Note: the PDK is modified. The flow below ran on ASAP7 with modified .lib files, in which the cells' delays, pin capacitances and power were randomly rescaled. The results are therefore not those of the original ASAP7. The other PDK files (.lef, .gds, wire RC) are unchanged.

## src/rtl/data_cache_tag_controller.sv

```systemverilog
// Data cache tag lookup/refill controller: compares stored tags against requests,
// drives block refills on misses and sweeps the whole tag array on flush.
module data_cache_tag_controller #(
    parameter int ADDR_WIDTH  = 32,
    parameter int OFFSET_BITS = 4,
    parameter int INDEX_BITS  = 8,
    parameter int TAG_SIZE    = ADDR_WIDTH - INDEX_BITS - OFFSET_BITS
) (
    input  logic                  clk_i,
    input  logic                  rst_n_i,
    input  logic                  cpu_req_i,
    input  logic [ADDR_WIDTH-1:0] cpu_address_i,
    output logic                  cpu_ready_o,
    output logic                  cpu_done_o,
    output logic                  cpu_hit_o,
    input  logic                  flush_i,
    output logic                  flush_done_o,
    output logic [INDEX_BITS-1:0] tag_address_o,
    output logic                  tag_read_o,
    output logic                  tag_write_o,
    output logic [TAG_SIZE-1:0]   tag_o,
    input  logic [TAG_SIZE-1:0]   tag_i,
    output logic                  refill_req_o,
    output logic [ADDR_WIDTH-1:0] refill_address_o,
    input  logic                  refill_done_i
);
    localparam int CACHE_DEPTH = 1 << INDEX_BITS;
    localparam logic [INDEX_BITS-1:0] LAST_INDEX = INDEX_BITS'(CACHE_DEPTH - 1);

    typedef enum logic [2:0] {IDLE, COMPARE, REFILL, UPDATE, FLUSH} state_t;

    state_t                  state_reg, state_next;
    logic [TAG_SIZE-1:0]     req_tag_reg;
    logic [INDEX_BITS-1:0]   req_index_reg;
    logic [INDEX_BITS-1:0]   flush_cnt_reg;
    logic [CACHE_DEPTH-1:0]  valid_reg;

    logic [TAG_SIZE-1:0]     addr_tag;
    logic [INDEX_BITS-1:0]   addr_index;
    logic                    accept;
    logic                    lookup_hit;
    logic                    set_valid;
    logic                    clr_valid;
    logic                    unused_offset;

    assign addr_tag      = cpu_address_i[ADDR_WIDTH-1 -: TAG_SIZE];
    assign addr_index    = cpu_address_i[OFFSET_BITS +: INDEX_BITS];
    assign unused_offset = ^cpu_address_i[OFFSET_BITS-1:0];

    assign accept     = (state_reg == IDLE) && !flush_i && cpu_req_i;
    assign lookup_hit = valid_reg[req_index_reg] && (tag_i == req_tag_reg);
    assign set_valid  = (state_reg == UPDATE);
    assign clr_valid  = (state_reg == FLUSH);

    always_ff @(posedge clk_i) begin
        if (!rst_n_i) begin
            state_reg     <= IDLE;
            req_tag_reg   <= '0;
            req_index_reg <= '0;
            flush_cnt_reg <= '0;
        end else begin
            state_reg <= state_next;
            if (accept) begin
                req_tag_reg   <= addr_tag;
                req_index_reg <= addr_index;
            end
            if (state_reg == IDLE && flush_i)
                flush_cnt_reg <= '0;
            else if (state_reg == FLUSH)
                flush_cnt_reg <= flush_cnt_reg + 1'b1;
        end
    end

    // One flop per line; UPDATE sets the requested line, FLUSH clears the swept line.
    generate
        for (genvar gi = 0; gi < CACHE_DEPTH; gi++) begin : g_valid
            always_ff @(posedge clk_i) begin
                if (!rst_n_i)
                    valid_reg[gi] <= 1'b0;
                else if (set_valid && req_index_reg == INDEX_BITS'(gi))
                    valid_reg[gi] <= 1'b1;
                else if (clr_valid && flush_cnt_reg == INDEX_BITS'(gi))
                    valid_reg[gi] <= 1'b0;
            end
        end
    endgenerate

    always_comb begin
        state_next = state_reg;
        case (state_reg)
            IDLE: begin
                if (flush_i)        state_next = FLUSH;
                else if (cpu_req_i) state_next = COMPARE;
            end
            COMPARE: state_next = lookup_hit ? IDLE : REFILL;
            REFILL:  if (refill_done_i) state_next = UPDATE;
            UPDATE:  state_next = IDLE;
            FLUSH:   if (flush_cnt_reg == LAST_INDEX) state_next = IDLE;
            default: state_next = IDLE;
        endcase
    end

    // Outputs are held low while reset is asserted, whatever state is registered.
    always_comb begin
        cpu_ready_o      = 1'b0;
        cpu_done_o       = 1'b0;
        cpu_hit_o        = 1'b0;
        flush_done_o     = 1'b0;
        tag_address_o    = '0;
        tag_read_o       = 1'b0;
        tag_write_o      = 1'b0;
        tag_o            = '0;
        refill_req_o     = 1'b0;
        refill_address_o = '0;
        if (rst_n_i) begin
            case (state_reg)
                IDLE: begin
                    cpu_ready_o = !flush_i;
                    if (accept) begin
                        tag_read_o    = 1'b1;
                        tag_address_o = addr_index;
                    end
                end
                COMPARE: begin
                    cpu_done_o = lookup_hit;
                    cpu_hit_o  = lookup_hit;
                end
                REFILL: begin
                    refill_req_o     = 1'b1;
                    refill_address_o = {req_tag_reg, req_index_reg, {OFFSET_BITS{1'b0}}};
                end
                UPDATE: begin
                    tag_write_o   = 1'b1;
                    tag_address_o = req_index_reg;
                    tag_o         = req_tag_reg;
                    cpu_done_o    = 1'b1;
                end
                FLUSH: begin
                    tag_write_o   = 1'b1;
                    tag_address_o = flush_cnt_reg;
                    flush_done_o  = (flush_cnt_reg == LAST_INDEX);
                end
                default: ;
            endcase
        end
    end
endmodule

```

## config.mk

```make
export PLATFORM = asap7
export DESIGN_NAME = data_cache_tag_controller
export DESIGN_NICKNAME = d
export VERILOG_FILES = /design/src/rtl/data_cache_tag_controller.sv
export SDC_FILE = /design/constraint.sdc
export NUM_CORES = 1
export LEC_CHECK = 0
export BUFFER_PORTS_ARGS = -buffer_cell BUFx4_ASAP7_75t_R
export CORE_MARGIN = 1
export CORE_UTILIZATION = 45
export CORNER = TC
export DETAILED_ROUTE_END_ITERATION = 6
export GPL_ROUTABILITY_DRIVEN = 1
export HOLD_SLACK_MARGIN = 15.0
export SKIP_CTS_REPAIR_TIMING = 1
export SLEW_MARGIN = 0
export SYNTH_ARGS = -nofsm -noshare
export SYNTH_HDL_FRONTEND = slang
export SYNTH_SLANG_ARGS = --single-unit
export TC_NLDM_LIB_FILES = /design/modified/asap7sc7p5t_AO_RVT_TT_nldm_211120.lib /design/modified/asap7sc7p5t_INVBUF_RVT_TT_nldm_220122.lib /design/modified/asap7sc7p5t_OA_RVT_TT_nldm_211120.lib /design/modified/asap7sc7p5t_SIMPLE_RVT_TT_nldm_211120.lib /design/modified/asap7sc7p5t_SEQ_RVT_TT_nldm_220123.lib
export TNS_END_PERCENT = 50
```

## constraint.sdc

```tcl
# times in ps, capacitances in fF
create_clock -name clk_i -period 500 [get_ports clk_i]
set_input_delay 25 -clock clk_i [delete_from_list [all_inputs] [get_ports clk_i]]
set_output_delay 25 -clock clk_i [all_outputs]
set_load 10 [all_outputs]
```

## asap7_excerpts/config.mk

```make
# Some lines of asap7/config.mk
# A value set with ?= is a default, which the design's own settings replace.
export DONT_USE_CELLS          = *x1p*_ASAP7* *xp*_ASAP7*
export DONT_USE_CELLS          += SDF* ICG*
export MIN_ROUTING_LAYER       ?= M2
export MIN_CLK_ROUTING_LAYER   ?= M4
export MAX_ROUTING_LAYER       ?= M7
```

## asap7_excerpts/tech.lef

```lef
# Some lines of asap7/lef/asap7_tech_1x_201209.lef
LAYER M2
  TYPE ROUTING ;
  DIRECTION HORIZONTAL ;
  WIDTH 0.018 ;
  PITCH 0.045 0.036 ;
END M2
LAYER M3
  TYPE ROUTING ;
  DIRECTION VERTICAL ;
  PITCH 0.036 ;
  WIDTH 0.018 ;
END M3
LAYER M4
  TYPE ROUTING ;
  DIRECTION HORIZONTAL ;
  PITCH 0.048 ;
  WIDTH 0.024 ;
END M4
LAYER M5
  TYPE ROUTING ;
  DIRECTION VERTICAL ;
  PITCH 0.048 ;
  WIDTH 0.024 ;
END M5
LAYER M6
  TYPE ROUTING ;
  DIRECTION HORIZONTAL ;
  PITCH 0.064 ;
  WIDTH 0.032 ;
END M6
LAYER M7
  TYPE ROUTING ;
  DIRECTION VERTICAL ;
  PITCH 0.064 ;
  WIDTH 0.032 ;
  TYPE ROUTING ;
  DIRECTION VERTICAL ;
END M7
# Some lines of asap7/lef/asap7sc7p5t_28_R_1x_220121a.lef
SITE asap7sc7p5t
  CLASS CORE ;
  SIZE 0.054 BY 0.270 ;
END asap7sc7p5t
```

## asap7_excerpts/setRC.tcl

```tcl
# Some lines of asap7/setRC.tcl
# Resistance in kohm and capacitance in fF, per um of wire. Final timing uses extracted values instead.
set_layer_rc -layer M2 -resistance 4.62311E-02 -capacitance 1.84542E-01
set_layer_rc -layer M3 -resistance 3.63251E-02 -capacitance 1.53955E-01
set_layer_rc -layer M4 -resistance 2.03083E-02 -capacitance 1.89434E-01
set_layer_rc -layer M5 -resistance 1.93005E-02 -capacitance 1.71593E-01
set_layer_rc -layer M6 -resistance 1.18619E-02 -capacitance 1.76146E-01
set_layer_rc -layer M7 -resistance 1.25311E-02 -capacitance 1.47030E-01
set_wire_rc -signal -resistance 3.23151E-02 -capacitance 1.73323E-01
set_wire_rc -clock -resistance 5.13971E-02 -capacitance 1.44549E-01
```

## asap7_excerpts/modified/cells.lib

```liberty
/* modified .lib (not the original values) */
/* An excerpt, not the whole library; the values are the modified ones that the flow read. It holds,
   for a selection of cell families, the type with the most instances after synthesis of the first
   run. Some cells of the worst setup path after layout of the first run are included. Delay tables
   are given for some arcs of that path, cut to the rows and columns near its slews and loads. Where
   several tables fit an arc's edges, the slowest sets its delay; tables that set no delay on this
   path are left out. Further tables are examples, with their first few index points only. All files
   have the units and conditions of the first. Everything else is left out. */
/* /design/modified/asap7sc7p5t_AO_RVT_TT_nldm_211120.lib (modified) */
library (asap7sc7p5t_AO_RVT_TT_nldm_211120) {
  delay_model : table_lookup;
  capacitive_load_unit (1,ff);
  leakage_power_unit : "1pW";
  time_unit : "1ps";
  voltage_unit : "1V";
  nom_voltage : 0.7;
  lu_table_template (delay_template_7x7_x1) {
    variable_1 : input_net_transition;
    variable_2 : total_output_net_capacitance;
  }
  power_lut_template (power_template_7x7_x1) {
    variable_1 : input_transition_time;
    variable_2 : total_output_net_capacitance;
  }
  cell (AO21x1_ASAP7_75t_R) {
    area : 0.08748;
    leakage_power () {
      value : 254.799;
    }
    pin (Y) {
      direction : output;
      function : "(A1 * A2) + (B)";
      internal_power () {
        related_pin : "B";
        when : "(!A1 * !A2)";
        rise_power (power_template_7x7_x1) {
          index_1 ("5, 10, 20");
          index_2 ("0.72, 1.44, 2.88");
          values ( \
            "0.137458, 0.142971, 0.147485", \
            "0.1318, 0.137002, 0.141682", \
            "0.126257, 0.130641, 0.136547" \
          );
        }
      }
    }
    pin (A1) {
      direction : input;
      capacitance : 0.405898;
    }
    pin (A2) {
      direction : input;
      capacitance : 0.416115;
    }
    pin (B) {
      direction : input;
      capacitance : 0.416638;
    }
  }
  cell (AO32x1_ASAP7_75t_R) {
    area : 0.11664;
    pin (Y) {
      direction : output;
      function : "(A1 * A2 * A3) + (B1 * B2)";
      timing () {
        related_pin : "B2";
        timing_sense : positive_unate;
        timing_type : combinational;
        when : "(A1 * A2 * !A3 * B1)";
        cell_fall (delay_template_7x7_x1) {
          index_1 ("10, 20");
          index_2 ("0.72, 1.44");
          values ( \
            "45.7757, 51.0042", \
            "50.4988, 55.7445" \
          );
        }
      }
    }
    pin (A1) {
      direction : input;
      capacitance : 0.366751;
    }
    pin (A2) {
      direction : input;
      capacitance : 0.304317;
    }
    pin (A3) {
      direction : input;
      capacitance : 0.339689;
    }
    pin (B1) {
      direction : input;
      capacitance : 0.323427;
    }
    pin (B2) {
      direction : input;
      capacitance : 0.292827;
    }
  }
}
/* /design/modified/asap7sc7p5t_INVBUF_RVT_TT_nldm_220122.lib (modified) */
library (asap7sc7p5t_INVBUF_RVT_TT_nldm_211120) {
  lu_table_template (delay_template_7x7_x1) {
    variable_1 : input_net_transition;
    variable_2 : total_output_net_capacitance;
  }
  cell (BUFx12f_ASAP7_75t_R) {
    area : 0.26244;
    pin (Y) {
      direction : output;
      function : "A";
      timing () {
        related_pin : "A";
        timing_sense : positive_unate;
        timing_type : combinational;
        cell_fall (delay_template_7x7_x1) {
          index_1 ("10, 20, 40");
          index_2 ("5.76, 11.52");
          values ( \
            "19.5711, 22.1274", \
            "23.3523, 25.8992", \
            "29.7959, 32.4269" \
          );
        }
      }
    }
    pin (A) {
      direction : input;
      capacitance : 1.75716;
    }
  }
  cell (BUFx2_ASAP7_75t_R) {
    area : 0.0729;
    leakage_power () {
      value : 234.653;
    }
    pin (Y) {
      direction : output;
      function : "A";
    }
    pin (A) {
      direction : input;
      capacitance : 0.400709;
    }
  }
  cell (BUFx6f_ASAP7_75t_R) {
    area : 0.1458;
    pin (Y) {
      direction : output;
      function : "A";
      timing () {
        related_pin : "A";
        timing_sense : positive_unate;
        timing_type : combinational;
        cell_fall (delay_template_7x7_x1) {
          index_1 ("20, 40, 80, 160");
          index_2 ("2.88, 5.76, 11.52");
          values ( \
            "22.9612, 25.3572, 29.4264", \
            "29.4556, 31.9705, 36.1811", \
            "38.4248, 41.1624, 45.5487", \
            "50.5644, 53.6287, 58.4247" \
          );
        }
      }
    }
    pin (A) {
      direction : input;
      capacitance : 0.902153;
    }
  }
  cell (INVx1_ASAP7_75t_R) {
    area : 0.04374;
    leakage_power () {
      value : 116.13;
    }
    pin (Y) {
      direction : output;
      function : "!A";
      timing () {
        related_pin : "A";
        timing_sense : negative_unate;
        timing_type : combinational;
        cell_rise (delay_template_7x7_x1) {
          index_1 ("5, 10");
          index_2 ("0.72, 1.44");
          values ( \
            "6.07829, 8.6603", \
            "7.65544, 10.222" \
          );
        }
      }
    }
    pin (A) {
      direction : input;
      capacitance : 0.458747;
    }
  }
}
/* /design/modified/asap7sc7p5t_OA_RVT_TT_nldm_211120.lib (modified) */
library (asap7sc7p5t_OA_RVT_TT_nldm_211120) {
  lu_table_template (delay_template_7x7_x1) {
    variable_1 : input_net_transition;
    variable_2 : total_output_net_capacitance;
  }
  cell (OA211x2_ASAP7_75t_R) {
    area : 0.11664;
    leakage_power () {
      value : 244.007;
    }
    pin (Y) {
      direction : output;
      function : "(A1 * B * C) + (A2 * B * C)";
    }
    pin (A1) {
      direction : input;
      capacitance : 0.385593;
    }
    pin (A2) {
      direction : input;
      capacitance : 0.408357;
    }
    pin (B) {
      direction : input;
      capacitance : 0.311111;
    }
    pin (C) {
      direction : input;
      capacitance : 0.319519;
    }
  }
  cell (OA33x2_ASAP7_75t_R) {
    area : 0.1458;
    pin (Y) {
      direction : output;
      function : "(A1 * B1) + (A1 * B2) + (A1 * B3) + (A2 * B1) + (A2 * B2) + (A2 * B3) + (A3 * B1) + (A3 * B2) + (A3 * B3)";
      timing () {
        related_pin : "A3";
        timing_sense : positive_unate;
        timing_type : combinational;
        when : "(!A1 * !A2 * B1 * B2 * B3)";
        cell_fall (delay_template_7x7_x1) {
          index_1 ("10, 20");
          index_2 ("1.44, 2.88, 5.76");
          values ( \
            "39.9975, 44.1979, 50.8421", \
            "42.4358, 46.6378, 53.298" \
          );
        }
      }
    }
    pin (A1) {
      direction : input;
      capacitance : 0.407445;
    }
    pin (A2) {
      direction : input;
      capacitance : 0.383806;
    }
    pin (A3) {
      direction : input;
      capacitance : 0.434848;
    }
    pin (B1) {
      direction : input;
      capacitance : 0.433601;
    }
    pin (B2) {
      direction : input;
      capacitance : 0.418287;
    }
    pin (B3) {
      direction : input;
      capacitance : 0.462204;
    }
  }
}
/* /design/modified/asap7sc7p5t_SIMPLE_RVT_TT_nldm_211120.lib (modified) */
library (asap7sc7p5t_SIMPLE_RVT_TT_nldm_211120) {
  lu_table_template (delay_template_7x7_x1) {
    variable_1 : input_net_transition;
    variable_2 : total_output_net_capacitance;
  }
  power_lut_template (power_template_7x7_x1) {
    variable_1 : input_transition_time;
    variable_2 : total_output_net_capacitance;
  }
  cell (AND2x2_ASAP7_75t_R) {
    area : 0.08748;
    leakage_power () {
      value : 188.73;
    }
    pin (Y) {
      direction : output;
      function : "(A * B)";
    }
    pin (A) {
      direction : input;
      capacitance : 0.376994;
    }
    pin (B) {
      direction : input;
      capacitance : 0.410531;
    }
  }
  cell (AND4x2_ASAP7_75t_R) {
    area : 0.11664;
    pin (Y) {
      direction : output;
      function : "(A * B * C * D)";
      timing () {
        related_pin : "A";
        timing_sense : positive_unate;
        timing_type : combinational;
        cell_fall (delay_template_7x7_x1) {
          index_1 ("5, 10, 20, 40");
          index_2 ("2.88, 5.76");
          values ( \
            "16.4704, 20.799", \
            "18.0935, 22.4358", \
            "21.0826, 25.3799", \
            "26.175, 30.6293" \
          );
        }
      }
    }
    pin (A) {
      direction : input;
      capacitance : 0.4634;
    }
    pin (B) {
      direction : input;
      capacitance : 0.429901;
    }
    pin (C) {
      direction : input;
      capacitance : 0.427973;
    }
    pin (D) {
      direction : input;
      capacitance : 0.441336;
    }
  }
  cell (NAND2x1_ASAP7_75t_R) {
    area : 0.08748;
    leakage_power () {
      value : 193.419;
    }
    pin (Y) {
      direction : output;
      function : "(!A) + (!B)";
      timing () {
        related_pin : "A";
        timing_sense : negative_unate;
        timing_type : combinational;
        cell_rise (delay_template_7x7_x1) {
          index_1 ("5, 10");
          index_2 ("0.72, 1.44");
          values ( \
            "10.4809, 13.4747", \
            "12.2134, 15.3055" \
          );
        }
      }
      internal_power () {
        related_pin : "B";
        rise_power (power_template_7x7_x1) {
          index_1 ("5, 10");
          index_2 ("0.72, 1.44, 2.88");
          values ( \
            "0.164811, 0.171367, 0.176677", \
            "0.158327, 0.163464, 0.169405" \
          );
        }
      }
    }
    pin (A) {
      direction : input;
      capacitance : 0.930772;
    }
    pin (B) {
      direction : input;
      capacitance : 0.930911;
    }
  }
  cell (NOR2x1_ASAP7_75t_R) {
    area : 0.08748;
    leakage_power () {
      value : 155.099;
    }
    pin (Y) {
      direction : output;
      function : "(!A * !B)";
      timing () {
        related_pin : "A";
        timing_sense : negative_unate;
        timing_type : combinational;
        cell_rise (delay_template_7x7_x1) {
          index_1 ("5, 10, 20");
          index_2 ("0.72, 1.44");
          values ( \
            "12.8197, 16.695", \
            "14.8966, 18.8025", \
            "18.1941, 22.5404" \
          );
        }
      }
    }
    pin (A) {
      direction : input;
      capacitance : 0.871183;
    }
    pin (B) {
      direction : input;
      capacitance : 0.884947;
    }
  }
  cell (OR3x1_ASAP7_75t_R) {
    area : 0.08748;
    leakage_power () {
      value : 224.245;
    }
    pin (Y) {
      direction : output;
      function : "(A) + (B) + (C)";
      timing () {
        related_pin : "C";
        timing_sense : positive_unate;
        timing_type : combinational;
        cell_fall (delay_template_7x7_x1) {
          index_1 ("10, 20");
          index_2 ("0.72, 1.44");
          values ( \
            "38.6684, 43.4522", \
            "41.4461, 46.2232" \
          );
        }
      }
    }
    pin (A) {
      direction : input;
      capacitance : 0.485037;
    }
    pin (B) {
      direction : input;
      capacitance : 0.453511;
    }
    pin (C) {
      direction : input;
      capacitance : 0.453745;
    }
  }
  cell (TIELOx1_ASAP7_75t_R) {
    area : 0.04374;
    leakage_power () {
      value : 1.9536;
    }
    pin (L) {
      direction : output;
      function : "0";
    }
  }
  cell (XOR2x2_ASAP7_75t_R) {
    area : 0.16038;
    leakage_power () {
      value : 409.194;
    }
    pin (Y) {
      direction : output;
      function : "(A * !B) + (!A * B)";
      timing () {
        related_pin : "A";
        timing_sense : positive_unate;
        timing_type : combinational;
        when : "!B";
        cell_rise (delay_template_7x7_x1) {
          index_1 ("5, 10");
          index_2 ("1.44, 2.88, 5.76");
          values ( \
            "21.9495, 25.672, 32.0518", \
            "23.0989, 26.8189, 33.1986" \
          );
        }
      }
    }
    pin (A) {
      direction : input;
      capacitance : 0.976087;
    }
    pin (B) {
      direction : input;
      capacitance : 1.03035;
    }
  }
}
/* /design/modified/asap7sc7p5t_SEQ_RVT_TT_nldm_220123.lib (modified) */
library (asap7sc7p5t_SEQ_RVT_TT_nldm_220123) {
  lu_table_template (delay_template_7x7) {
    variable_1 : input_net_transition;
    variable_2 : total_output_net_capacitance;
  }
  power_lut_template (passive_power_template_7x1) {
    variable_1 : input_transition_time;
  }
  cell (DFFHQNx1_ASAP7_75t_R) {
    area : 0.2916;
    leakage_power () {
      value : 413.527;
    }
    pin (QN) {
      direction : output;
      function : "IQN";
    }
    pin (CLK) {
      direction : input;
      capacitance : 0.474736;
      internal_power () {
        when : "(!D * !QN)";
        fall_power (passive_power_template_7x1) {
          index_1 ("5, 10, 20");
          values ( \
            "0.849279, 0.844199, 0.835469" \
          );
        }
      }
    }
    pin (D) {
      direction : input;
      capacitance : 0.558822;
    }
    ff (IQN,IQNN) {
      clocked_on : "CLK";
      next_state : "!D";
    }
  }
  cell (DFFHQNx3_ASAP7_75t_R) {
    area : 0.32076;
    pin (QN) {
      direction : output;
      function : "IQN";
      timing () {
        related_pin : "CLK";
        timing_sense : non_unate;
        timing_type : rising_edge;
        cell_fall (delay_template_7x7) {
          index_1 ("5, 10, 20");
          index_2 ("2.88, 5.76");
          values ( \
            "94.5634, 105.115", \
            "96.9067, 107.467", \
            "101.367, 111.926" \
          );
        }
      }
    }
    pin (CLK) {
      direction : input;
      capacitance : 0.475262;
    }
    pin (D) {
      direction : input;
      capacitance : 0.55868;
    }
    ff (IQN,IQNN) {
      clocked_on : "CLK";
      next_state : "!D";
    }
  }
}
```

The following results are with the modified .lib, not the original.
# ---- After elaboration in Yosys (flattened, before gate mapping)
# Index checks and enable logic that the tools add are counted.
dict set report classes {
  mux 542
  n_lt_le_gt_ge 1
  eq_ne 518
  n_reduce_logical 779
  n_addsub 1
  bitwise_logic 1
}
# operator count
set ops {}
lappend ops {{$eq 8x8->1 const B} 256}
lappend ops {{$eq 8x7->1 const B} 128}
lappend ops {{$mux 1} 527}
lappend ops {{$logic_and 1x1->1} 516}
lappend ops {{$eq 8x6->1 const B} 64}
lappend ops {{$reduce_bool 2->1} 256}
lappend ops {{$eq 8x5->1 const B} 32}
lappend ops {{$eq 8x4->1 const B} 16}
lappend ops {{$eq 8x3->1 const B} 8}
lappend ops {{$mux 32} 2}
lappend ops {{$mux 20} 2}
lappend ops {{$eq 8x2->1 const B} 4}
lappend ops {{$pmux 8 s3} 1}
lappend ops {{$eq 20x20->1} 1}
lappend ops {{$eq 8x1->1 const B} 2}
lappend ops {{$logic_not 8->1} 2}
lappend ops {{$mux 8} 2}
lappend ops {{$mux 3} 4}
lappend ops {{$pmux 3 s4} 1}
lappend ops {{$lt 8x9->1 const B} 1}
lappend ops {{$add 8x1->8 const B} 1}
lappend ops {{$bmux 1 s8} 1}
lappend ops {{$eq 3x2->1 const B} 2}
lappend ops {{$reduce_or 2->1} 2}
lappend ops {{11 further kinds} 11}
dict set report word_totals {
  input_bits 57
  wordCells 2102
  out_inout_bits 67
  reg_bits 295
}

# ---- Longest topological paths before layout
# Gate-level depths: netlist of the first run.
dict set report logic_depth {
  depth_word 6
  ltp_mapped 12
  mapped_depth_nobuf 8
}

# ---- Least setup slack after synthesis of the first run
# OpenSTA, ideal clock, no wires.
dict set report synth_timing {
  path_type {register -> output}
  start {reg req_index_reg[0]}
  end {out cpu_done_o}
  path_buffers 3
  setup_slack_ps 79.2
  path_stages_with_launch 12
  t_arrival_ps 395.8
  path_cell_list {DFFHQNx1 -> INVx2 -> BUFx2 -> BUFx2 -> OA211x2 -> OA33x2 -> AO21x1 -> AND4x1 -> OR3x1 -> AND4x1 -> AO32x1 -> BUFx3}
}
dict set report synth_via {
  elab_chain_cells 5
}
# item line
set synth_lines {}
lappend synth_lines {{from (decl)} 34} ;# logic [INDEX_BITS-1:0] req_index_reg;
lappend synth_lines {{from (signal assigned)} 65} ;# req_index_reg <= addr_index;
lappend synth_lines {{$bmux 1 s8} 51} ;# assign lookup_hit = valid_reg[req_index_reg] && (tag_i == req_tag_reg);
lappend synth_lines {{$mux 1 (implied by the code)} 51}
lappend synth_lines {{$logic_and 1x1->1} 51}
lappend synth_lines {{$pmux 1 s2} 116} ;# case (state_reg)
lappend synth_lines {{$mux 1} 115} ;# if (rst_n_i) begin
lappend synth_lines {{to (decl)} 14} ;# output logic cpu_done_o,
# No other way between the ends. The select of a mux whose other input is x is not followed.

# ---- Worst setup path in the final report of the first run
dict set report layout_timing {
  start {reg req_index_reg[1]}
  end {out cpu_done_o}
}
# Same word-level chain as after synthesis.

# ---- The excerpt's cells in the synthesized netlist of the first run
# cell count area_um2
set synth_cells_by_type {}
lappend synth_cells_by_type {DFFHQNx1 295 86.022}
lappend synth_cells_by_type {AO21x1 282 24.669}
lappend synth_cells_by_type {NAND2x1 268 23.445}
lappend synth_cells_by_type {BUFx2 207 15.090}
lappend synth_cells_by_type {INVx1 163 7.130}
lappend synth_cells_by_type {OA211x2 156 18.196}
lappend synth_cells_by_type {AND2x2 150 13.122}
lappend synth_cells_by_type {NOR2x1 84 7.348}
lappend synth_cells_by_type {OR3x1 38 3.324}
lappend synth_cells_by_type {OA33x2 32 4.666}
lappend synth_cells_by_type {XOR2x2 20 3.208}
lappend synth_cells_by_type {BUFx6f 7 1.021}
lappend synth_cells_by_type {BUFx12f 1 0.262}
lappend synth_cells_by_type {AO32x1 1 0.117}
lappend synth_cells_by_type {TIELOx1 1 0.044}
lappend synth_cells_by_type {{other types (18)} 373 41.538}
lappend synth_cells_by_type {{all cells} 2078 249.201}

# ---- Cell delays on the worst setup path of the routed design of the first run
# Loads are pin plus wire capacitance. Wire resistance can move a delay away from a plain table lookup.
dict set report layout_launch {
  path_type {register -> output}
  launch_clk_at_ps 95.9
}
# cell pins edges input_wire_delay_ps input_slew_ps fanout load_fF arc_delay_ps t_out_ps
set layout_arcs {}
lappend layout_arcs {DFFHQNx3 CLK->QN rise->fall 0.0 15.2 3 3.97 103.1 199.0}
lappend layout_arcs {BUFx6f A->Y fall->fall 0.3 47.0 1 3.12 31.0 230.3}
lappend layout_arcs {BUFx12f A->Y fall->fall 1.0 11.1 7 7.48 20.5 251.7}
lappend layout_arcs {BUFx12f A->Y fall->fall 1.4 11.5 8 6.02 20.0 273.1}
lappend layout_arcs {OA211x2 A1->Y fall->fall 0.9 10.0 1 0.99 31.0 305.1}
lappend layout_arcs {OA33x2 A3->Y fall->fall 0.1 13.5 1 0.71 38.7 343.9}
lappend layout_arcs {AO21x1 A1->Y fall->fall 0.1 14.2 1 1.40 38.5 382.5}
lappend layout_arcs {AND4x1 D->Y fall->fall 0.3 23.7 1 1.79 22.3 405.1}
lappend layout_arcs {OR3x1 C->Y fall->fall 0.4 13.9 1 0.70 39.6 445.1}
lappend layout_arcs {AND4x2 A->Y fall->fall 0.1 16.2 3 3.48 20.4 465.6}
lappend layout_arcs {AO32x1 B2->Y fall->fall 1.0 14.6 1 1.04 50.2 516.8}
lappend layout_arcs {BUFx6f A->Y fall->fall 0.1 21.1 1 10.43 28.3 545.2}
dict set report layout_capture {
  t_arrival_ps 546.5
  required_time_ps 475.0
  setup_slack_ps -71.5
}

The following results are with the modified .lib, not the original.
==> results_dict.tcl, run 1 <==
set metrics [dict create \
    critPathArrivalTime_ps 547 \
    synth-xor-area-share 0.0142 \
    coreArea_um2 545 \
    final_area_um2 274 \
    track_usage 0.126 \
    synthArstFlopShare 0 \
    worst_skew_pair.late_latency_ps 96 \
    nFillCells 2797 \
    grt_max_degree 99 \
    dieArea_um2 652 \
    p_switching_mw 0.577 \
    finalNetCount 2214 \
    clock_path_buffers 3 \
    status "finished, violations left" \
    setup_ws_ps -71.5 \
    finalCritPeriodShare 1.14 \
    setup_viol_count_final 2 \
    wl_m2_um 2700 \
    die_h_um 25.5 \
    largest_register_ffs 256 \
    grt_busiest_layer "M2" \
    synth_comb_area_leader "compound AO/OA/AOI/OAI gates" \
    h-tree-depth 1 \
    grt.m3_usage 0.247 \
    period_needed_ps 572 \
    p_sw_frac 0.244 \
    root_buffer "BUFx8" \
    yosysMostFrequentCell "DFFHQNx1" \
    avgSynthCellArea_um2 0.120 \
    maxCapViolations 0 \
    min_path_cells 3 \
    rows 86 \
    io_buffer_count 115 \
    synth_top_area_frac 0.345 \
    ys_types 33 \
    ys_seq_elements 295 \
    drc 0 \
    area_growth_syn_to_layout_pct 10.1 \
    powerDensity_nw_per_um2 8620 \
    ys_seq_area_frac 0.345 \
    power_mw 2.37 \
    dp.final_hpwl_um 4450 \
    vias 19600 \
    ios 124 \
    m4_length_um 811 \
    synth_compound_area_frac 0.320 \
    post-place-ws_ps 15.9 \
    fmax_ghz 1.75 \
    relSlewSlack 0.328 \
    use_m4 0.0366 \
    netlist_area_um2 249 \
    worstReg2RegStart "req_index_reg[1]$_SDFFE_PN0P_" \
    r2r_slack_ps 76 \
    drive_above_1_share 0.333 \
    reg2reg_depth 7 \
    finClkSkew_ps 8.87 \
    m3_length_um 3330 \
    path_clk_slew_ps 15 \
    hold_violations 0 \
    gp_congestion 0.588 \
    multiInputGateArea_um2 139 \
    p_leak_nw 511 \
    yosys_warnings 1 \
    synthAdderAreaFrac 0 \
    initial_core_util 0.457 \
    antenna_cells 0 \
    yosys.area_share.simple 0.222 \
    worstHoldStart "rst_n_i" \
    use_m2 0.305 \
    p_clk_frac 0.284 \
    cts_tree "done" \
    instances_no_fill 2344 \
    grt-ovfl-total 0 \
    detail_route.first_pass.iterations 5 \
    die_w_um 25.5 \
    vias_per_cell 8.37 \
    worstHoldPathType "in -> reg" \
    synthCells 2078 \
    required_ps 475 \
    drtAntennaViolNets 0 \
    clock-sinks 295 \
    synth_top_cells_by_area "DFFHQNx1, AOI21x1, AO21x1" \
    grt_pass1_wl_um 10100 \
    drt_iter0_markers 423 \
    power_frac_comb 0.245 \
    crit_path_start_kind "flop" \
    seqPwrFrac 0.471 \
    placed_cell_area_um2 255 \
    place_inst 2202 \
    ir_worst_vdd_mv 2.94 \
    numCtsBuffers 22 \
    crit_path_end_kind "output pin" \
    intPower_mw 1.79 \
    violations "negative setup slack" \
    crit_path_max_fanout 8 \
    synthTopCellsByCount "DFFHQNx1, AO21x1, NAND2x1, AOI21x1, BUFx2" \
    wirelength_um 7050 \
    hold_end "valid_reg[245]$_SDFFE_PN0P_" \
    grt_pass1_vias 16800 \
    worstMarginPinSlew_ps 215 \
    seq_area_um2 86.1 \
    yosys.area.top_type "DFFHQNx1" \
    rsz0062_at_grt "yes" \
    worstSetupPathType "reg -> out" \
    r2r_end "valid_reg[3]$_SDFFE_PN0P_" \
    drv_slew 0 \
    wire_per_inst_um 3.01 \
    synth_ff_type "DFFHQNx1" \
]
placed cells by master (no fill, tap or decap), drive strengths merged, types with 38 or more instances in the layout:
cell type,Yosys,final
INV,164,166
AO21,282,282
OA211,156,156
AND3,48,48
OR3,38,38
BUF,226,315
NOR2,84,84
AND2,150,150
NAND2,268,268
AOI21,237,237
DFFHQN,295,295
layout make-up:
cell class	count	share of cell area
Clock buffer	37	0.0340
Multi-Input combinational cell	1392	0.505
Tie cell	4	0.000638
Clock inverter	2	0.000531
Inverter	164	0.0265
Tap cell	172	0.0183
Sequential cell	295	0.314
Timing Repair Buffer	278	0.101
logic make-up (layout without fill, tap and decap cells):
| group | after synthesis | in the layout |
|---|---|---|
| compound gates | 744 | 744 |
| simple gates | 626 | 626 |
| buf+inv | 390 | 481 |
| flops | 295 | 295 |
| xor+xnor | 22 | 22 |
| other cells | 1 | 4 |
worst max path at each step:
stage / from / slack (ps) / to
final: req_index_reg[1]$_SDFFE_PN0P_ / -72 / cpu_done_o
after global routing: req_index_reg[1]$_SDFFE_PN0P_ / -79 / cpu_done_o
after CTS: req_index_reg[1]$_SDFFE_PN0P_ / -91 / cpu_done_o
after detailed placement: req_index_reg[1]$_SDFFE_PN0P_ / 16 / cpu_done_o
after global placement: req_index_reg[1]$_SDFFE_PN0P_ / 16 / cpu_done_o
after floorplan: req_index_reg[0]$_SDFFE_PN0P_ / 79 / cpu_done_o
power by group through the flow:
stage	registers (mW)	logic, mW	clock network (mW)
2_1_floorplan	1.14	0.452	0
3_3_place_gp	1.15	0.515	0
3_5_place_dp	1.15	0.515	0
4_1_cts	1.12	0.517	0.671
5_1_grt	1.11	0.599	0.692
6_report	1.11	0.579	0.672
metrics by stage:
step | setup TNS, ps | hold slack (ps) | util
6_report | -130 | 18.0 | 0.503
5_1_grt | -145 | 16.1 | 0.503
4_1_cts | -168 | -38.6 | 0.485
3_5_place_dp | 0 | 62.7 | 0.468
3_3_place_gp | 0 | 63.0 | 0.468
2_1_floorplan | 0 | 41.2 | -
layer usage:
layer,vias up,part of all wire
M1,7188,-
M2,10900,0.38
M3,1334,0.47
M4,167,0.11
M5,4,0.030
M6,0,0.00014
M7,-,0
critical path: stages, from the launching register on:
cell and delay, ps:
DFFHQNx3 103, BUFx6f 31, BUFx12f 20, BUFx12f 20
OA211x2 31, OA33x2 39, AO21x1 39, AND4x1 22
OR3x1 40, AND4x2 20, AO32x1 50, BUFx6f 28
No activity file was read; power rests on OpenSTA's default activity.
==> inputs of run 2 (changes only) <==
--- a/config.mk
+++ b/config.mk
@@ -5,6 +5,7 @@
 export SDC_FILE = /design/constraint.sdc
 export NUM_CORES = 1
 export LEC_CHECK = 0
+export ABC_AREA = 1
 export BUFFER_PORTS_ARGS = -buffer_cell BUFx4_ASAP7_75t_R
 export CORE_MARGIN = 1
 export CORE_UTILIZATION = 45
The following results are with the modified .lib, not the original.
==> run 2 against run 1 <==
Sequential power is 5% lower. Highest routed layer unchanged. The run still ends with negative setup slack unresolved. Largest cell class unchanged. Combinational power is 65% lower. Utilization is 1.0 points lower. Setup slack better by 44 ps.
==> results_dict.tcl, run 2 <==
set metrics [dict create \
    dp.final_hpwl_um 4750 \
    critPathArrivalTime_ps 502 \
    maxCapViolations 0 \
    yosysMostFrequentCell "AO21x1" \
    p_leak_nw 552 \
    yosys.area_share.simple 0.245 \
    yosys.area.top_type "DFFHQNx1" \
    finClkSkew_ps 9.33 \
    synthAdderAreaFrac 0 \
    ios 124 \
    drive_above_1_share 0.160 \
    die_w_um 26.8 \
    vias_per_cell 7.55 \
    synth_top_cells_by_area "DFFHQNx1, AO21x1, NAND2x1" \
    worstMarginPinSlew_ps 209 \
    synth_compound_area_frac 0.282 \
    worst_skew_pair.late_latency_ps 98 \
    synth_comb_area_leader "compound AO/OA/AOI/OAI gates" \
    fmax_ghz 1.90 \
    dieArea_um2 717 \
    netlist_area_um2 276 \
    cp_cell_sequence "BUFx16f -> BUFx4f -> NOR2x1 -> OAI21x1 -> INVx1 -> OAI21x1 -> NAND2x1 -> OAI21x1 -> NAND2x1 -> OAI21x1 -> NAND2x1 -> OAI21x1 -> OAI22x1 -> BUFx6f" \
    drt_iter0_markers 384 \
    reg2reg_depth 16 \
    largest_register_ffs 256 \
    crit_family "buffers and inverters" \
    wl_m2_um 3070 \
    rows 91 \
    grt_pass1_wl_um 10900 \
    die_h_um 26.8 \
    io_buffer_count 115 \
    critPathMostFrequentCell "OAI21x1" \
    path_clk_slew_ps 17 \
    track_usage 0.124 \
    r2r_slack_ps 74 \
    crit_path_max_fanout 17 \
    synthCells 2590 \
    clock_path_buffers 3 \
    initial_core_util 0.455 \
    required_ps 475 \
    avgSynthCellArea_um2 0.107 \
    synthArstFlopShare 0 \
    ys_seq_area_frac 0.311 \
    setup_ws_ps -27.1 \
    drc 0 \
    m4_length_um 888 \
    drv_slew 0 \
    synth_ff_type "DFFHQNx1" \
    nFillCells 3237 \
    relSlewSlack 0.346 \
    finalCritPeriodShare 1.05 \
    synth_top_area_frac 0.311 \
    root_buffer "BUFx8" \
    min_path_cells 5 \
    period_needed_ps 527 \
    r2r_end "state_reg[1]$_SDFFE_PN0P_" \
    powerDensity_nw_per_um2 6590 \
    detail_route.first_pass.iterations 4 \
    finalNetCount 2730 \
    grt_max_degree 100 \
    final_common_cell "AO21x1" \
    yosys_warnings 1 \
    final_core_util 0.493 \
    h-tree-depth 1 \
    crit_path_end_kind "output pin" \
    hold_violations 0 \
    worstHoldStart "cpu_req_i" \
    antenna_cells 0 \
    m3_length_um 3440 \
    hold_end "req_index_reg[7]$_SDFFE_PN0P_" \
    rsz0062_at_grt "yes" \
    area_growth_syn_to_layout_pct 8.36 \
    status "finished, violations left" \
    coreArea_um2 608 \
    gp_congestion 0.594 \
    placed_cell_area_um2 279 \
    crit_path_start_kind "flop" \
    grt-ovfl-total 0 \
    setup_viol_count_final 2 \
    final_cell_mix "AO21x1, INVx1, NAND2x1, DFFHQNx1, NOR2x1" \
    grt_pass1_vias 18400 \
    wirelength_um 7650 \
    worstHoldPathType "in -> reg" \
    final_area_um2 299 \
    worstSetupPathType "reg -> out" \
    worstReg2RegStart "req_index_reg[0]$_SDFFE_PN0P_" \
    violations "negative setup slack" \
    post-place-ws_ps 52.7 \
    ys_seq_elements 295 \
    synthTopCellsByCount "AO21x1, INVx1, NAND2x1, DFFHQNx1, NOR2x1" \
    ir_worst_vdd_mv 2.60 \
    numCtsBuffers 23 \
    crit_buf_inv 4 \
    power_mw 1.97 \
    cts_tree "done" \
    clock-sinks 295 \
    max_stage_delay_ps 107 \
    wire_per_inst_um 2.66 \
    ys_types 31 \
    drtAntennaViolNets 0 \
    vias 21700 \
    cpMaxStageDelayCell "DFFHQNx3" \
    crit_cells 14 \
    synth-xor-area-share 0.0116 \
]
==> run 2: cell count changes after synthesis, moves of 154 or more <==
| cell | before | now |
|---|---|---|
| INVx1 | 163 | 485 |
| AO21x1 | 282 | 549 |
| AOI21x1 | 237 | 0 |
| OAI21x1 | 1 | 234 |
| NOR2x1 | 84 | 258 |
| OA211x2 | 156 | 2 |
==> run 2: stage by stage <==
step | hold slack [ps] | TNS, ps | instances
2_1_floorplan | 44.7 | 0 | 2593
3_3_place_gp | 72.9 | 0 | 2722
3_5_place_dp | 73.6 | 0 | 2722
4_1_cts | -31.7 | -99.4 | 2763
5_1_grt | 17.7 | -82.7 | 2871
6_report | 19.5 | -52.2 | 2871
==> run 2: area by class of cell <==
class	count	area [um2]	share of cell area
Tie cell	4	0.175	0.000584
Sequential cell	295	86.1	0.287
Inverter	487	21.4	0.0716
Tap cell	182	5.31	0.0177
Clock buffer	32	9.48	0.0316
Timing Repair Buffer	268	27.4	0.0914
Multi-Input combinational cell	1594	149	0.497
Clock inverter	9	0.744	0.00248
==> run 2: worst max path at each step <==
stage	endpoint	from
floorplan	cpu_hit_o	req_index_reg[0]$_SDFFE_PN0P_
global placement	cpu_done_o	req_index_reg[0]$_SDFFE_PN0P_
detailed placement	cpu_done_o	req_index_reg[0]$_SDFFE_PN0P_
CTS	cpu_done_o	req_index_reg[0]$_SDFFE_PN0P_
global route	cpu_done_o	req_index_reg[0]$_SDFFE_PN0P_
finish	cpu_done_o	req_index_reg[0]$_SDFFE_PN0P_
==> run 2: per-layer routing <==
| layer | vias to the layer above | share of wire | track usage |
|---|---|---|---|
| M1 | 8191 | - | - |
| M2 | 11900 | 0.40 | 0.316 |
| M3 | 1435 | 0.45 | 0.230 |
| M4 | 178 | 0.12 | 0.0311 |
| M5 | 2 | 0.033 | 0.0273 |
| M6 | 0 | 0.00013 | 0 |
| M7 | - | 0 | 0 |
==> run 2: power by group <==
part / internal, mW / switching (mW)
Clock: 0.439 / 0.270
Sequential: 1.06 / 0.00773
Combinational: 0.0855 / 0.114
==> run 2: kinds of logic (layout without fill, tap and decap cells) <==
group                  after synthesis  in the layout
buffers and inverters              700            796
flip-flops                         295            295
AND/OR/NAND/NOR                    772            772
other                                1              4
AO/OA/AOI/OAI                      802            802
XOR/XNOR                            20             20
==> run 2: worst register-to-register path, stage delays in order (launching register included) <==
cell	delay (ps)
DFFHQNx3	107
INVx6	25
BUFx10	53
NOR2x1	33
OAI21x1	13
INVx1	9
OAI21x1	12
NAND2x1	14
OAI21x1	20
NAND2x1	16
OAI21x1	16
NAND2x1	18
OAI21x1	20
INVx1	10
OAI21x1	12
AND2x4	16
BUFx2	17
==> inputs of run 3 (changes only) <==
--- a/config.mk
+++ b/config.mk
@@ -13,6 +13,7 @@
 export DETAILED_ROUTE_END_ITERATION = 6
 export GPL_ROUTABILITY_DRIVEN = 1
 export HOLD_SLACK_MARGIN = 15.0
+export RECOVER_POWER = 50
 export SKIP_CTS_REPAIR_TIMING = 1
 export SLEW_MARGIN = 0
 export SYNTH_ARGS = -nofsm -noshare
The following results are with the modified .lib, not the original.
==> run 3 against run 2 <==
The run still ends with negative setup slack unresolved. Fmax about the same. Combinational power about the same. Clock power about the same. Count of clock-buffer cells in the layout unchanged. Via count decreased by 0.30%. Critical path depth unchanged. Sequential share of layout area about the same. First-iteration DRC count increased by 1.3%. Non-clock buffer count unchanged. Global-route usage unchanged. Utilization decreased by 0.082 points. Setup slack improved by 0.099 ps. Largest cell class unchanged. Highest routed layer is now M5.
==> results_dict.tcl, run 3 (synthesis gave the netlist of run 2 again) <==
set metrics [dict create \
    ios 124 \
    final.setup.tns_ps -51.9 \
    seq_area_um2 86.1 \
    required_ps 475 \
    multiInputGateArea_um2 149 \
    period_needed_ps 527 \
    final_cell_mix "AO21x1, INVx1, NAND2x1, DFFHQNx1, NOR2x1" \
    finClkSkew_ps 8.99 \
    antenna_cells 0 \
    worst_skew_pair.late_latency_ps 98 \
    die_w_um 26.8 \
    vias_per_cell 7.53 \
    track_usage 0.124 \
    power_mw 1.97 \
    rsz0062_at_grt "yes" \
    crit_path_start_kind "flop" \
    nFillCells 3247 \
    m3_length_um 3430 \
    cts_tree "done" \
    drtAntennaViolNets 0 \
    ir_worst_vdd_mv 2.60 \
    initial_core_util 0.455 \
    m4_length_um 893 \
    fmax_ghz 1.90 \
    largest_register_ffs 256 \
    wire_per_inst_um 2.66 \
    hold_violations 0 \
    powerDensity_nw_per_um2 6600 \
    crit_path_max_fanout 17 \
    worstHoldPathType "in -> reg" \
    setup_ws_ps -27.0 \
    wl_m2_um 3070 \
    detail_route.first_pass.iterations 4 \
    coreArea_um2 608 \
    grt_pass1_vias 18400 \
    numCtsBuffers 23 \
    final_core_util 0.492 \
    final_common_cell "AO21x1" \
    clock-sinks 295 \
    critPathMostFrequentCell "OAI21x1" \
    grt-ovfl-total 0 \
    wirelength_um 7650 \
    post-place-ws_ps 52.7 \
    die_h_um 26.8 \
    cp_cell_sequence "BUFx16f -> BUFx4f -> NOR2x1 -> OAI21x1 -> INVx1 -> OAI21x1 -> NAND2x1 -> OAI21x1 -> NAND2x1 -> OAI21x1 -> NAND2x1 -> OAI21x1 -> OAI22x1 -> BUFx6f" \
    critPathArrivalTime_ps 502 \
    dp.final_hpwl_um 4750 \
    finalCritPeriodShare 1.05 \
    grt_pass1_wl_um 10900 \
    area_growth_syn_to_layout_pct 8.18 \
    crit_path_end_kind "output pin" \
    placed_cell_area_um2 279 \
    worstMarginPinSlew_ps 180 \
    violations "negative setup slack" \
    status "finished, violations left" \
    finalNetCount 2730 \
    maxCapViolations 0 \
    drive_above_1_share 0.160 \
    cpMaxStageDelayCell "DFFHQNx3" \
    path_clk_slew_ps 17 \
    rows 91 \
    max_stage_delay_ps 107 \
    vias 21600 \
    clock_path_buffers 3 \
    holdWs_ps 19.7 \
    io_buffer_count 115 \
    setup_viol_count_final 2 \
    instances_no_fill 2871 \
    relSlewSlack 0.437 \
    worstSetupPathType "reg -> out" \
    place_inst 2722 \
    gp_congestion 0.594 \
    drt_iter0_markers 389 \
    dieArea_um2 717 \
    drc 0 \
    root_buffer "BUFx8" \
    drv_slew 0 \
    p_leak_nw 549 \
    grt_max_degree 100 \
    final_area_um2 299 \
    h-tree-depth 1 \
]
## run 3: cell type report
cell class | instances | area share
clock inverters | 9 | 0.00249
multi-input cells | 1594 | 0.498
flip-flops and latches | 295 | 0.288
tie cells | 4 | 0.000585
repair buffers | 268 | 0.0899
well taps | 182 | 0.0178
clock buffers | 32 | 0.0317
inverters | 487 | 0.0717
## run 3: path summary, 6_finish.rpt
kind | endpoint | depth (start not counted) | from | slack [ps]
min reg2reg | flush_cnt_reg[6]$_SDFFE_PP0P_ | 2 | flush_cnt_reg[6]$_SDFFE_PP0P_ | 87
max | cpu_done_o | 14 | req_index_reg[0]$_SDFFE_PN0P_ | -27
max reg2reg | state_reg[1]$_SDFFE_PN0P_ | 16 | req_index_reg[0]$_SDFFE_PN0P_ | 73
min | req_index_reg[7]$_SDFFE_PN0P_ | 5 | cpu_req_i | 20
## run 3: report_power, final
group | internal, mW | leakage, nW | switching (mW)
combinational | 0.0848 | 405 | 0.115
sequential | 1.06 | 117 | 0.00770
clock | 0.439 | 27.6 | 0.270
## run 3: layer usage
metal | vias to the layer above | part of all wire | track usage
M1 | 8191 | - | -
M2 | 11800 | 0.40 | 0.316
M3 | 1452 | 0.45 | 0.230
M4 | 171 | 0.12 | 0.0311
M5 | 0 | 0.033 | 0.0273
M6 | 0 | 0 | 0
M7 | - | 0 | 0
## run 3: worst max-delay path, delay by kind of cell (launching register included)
kind / cells / cell delay, ps
simple gates: 4 / 88
buf+inv: 4 / 120
compound gates: 6 / 79
flops: 1 / 107
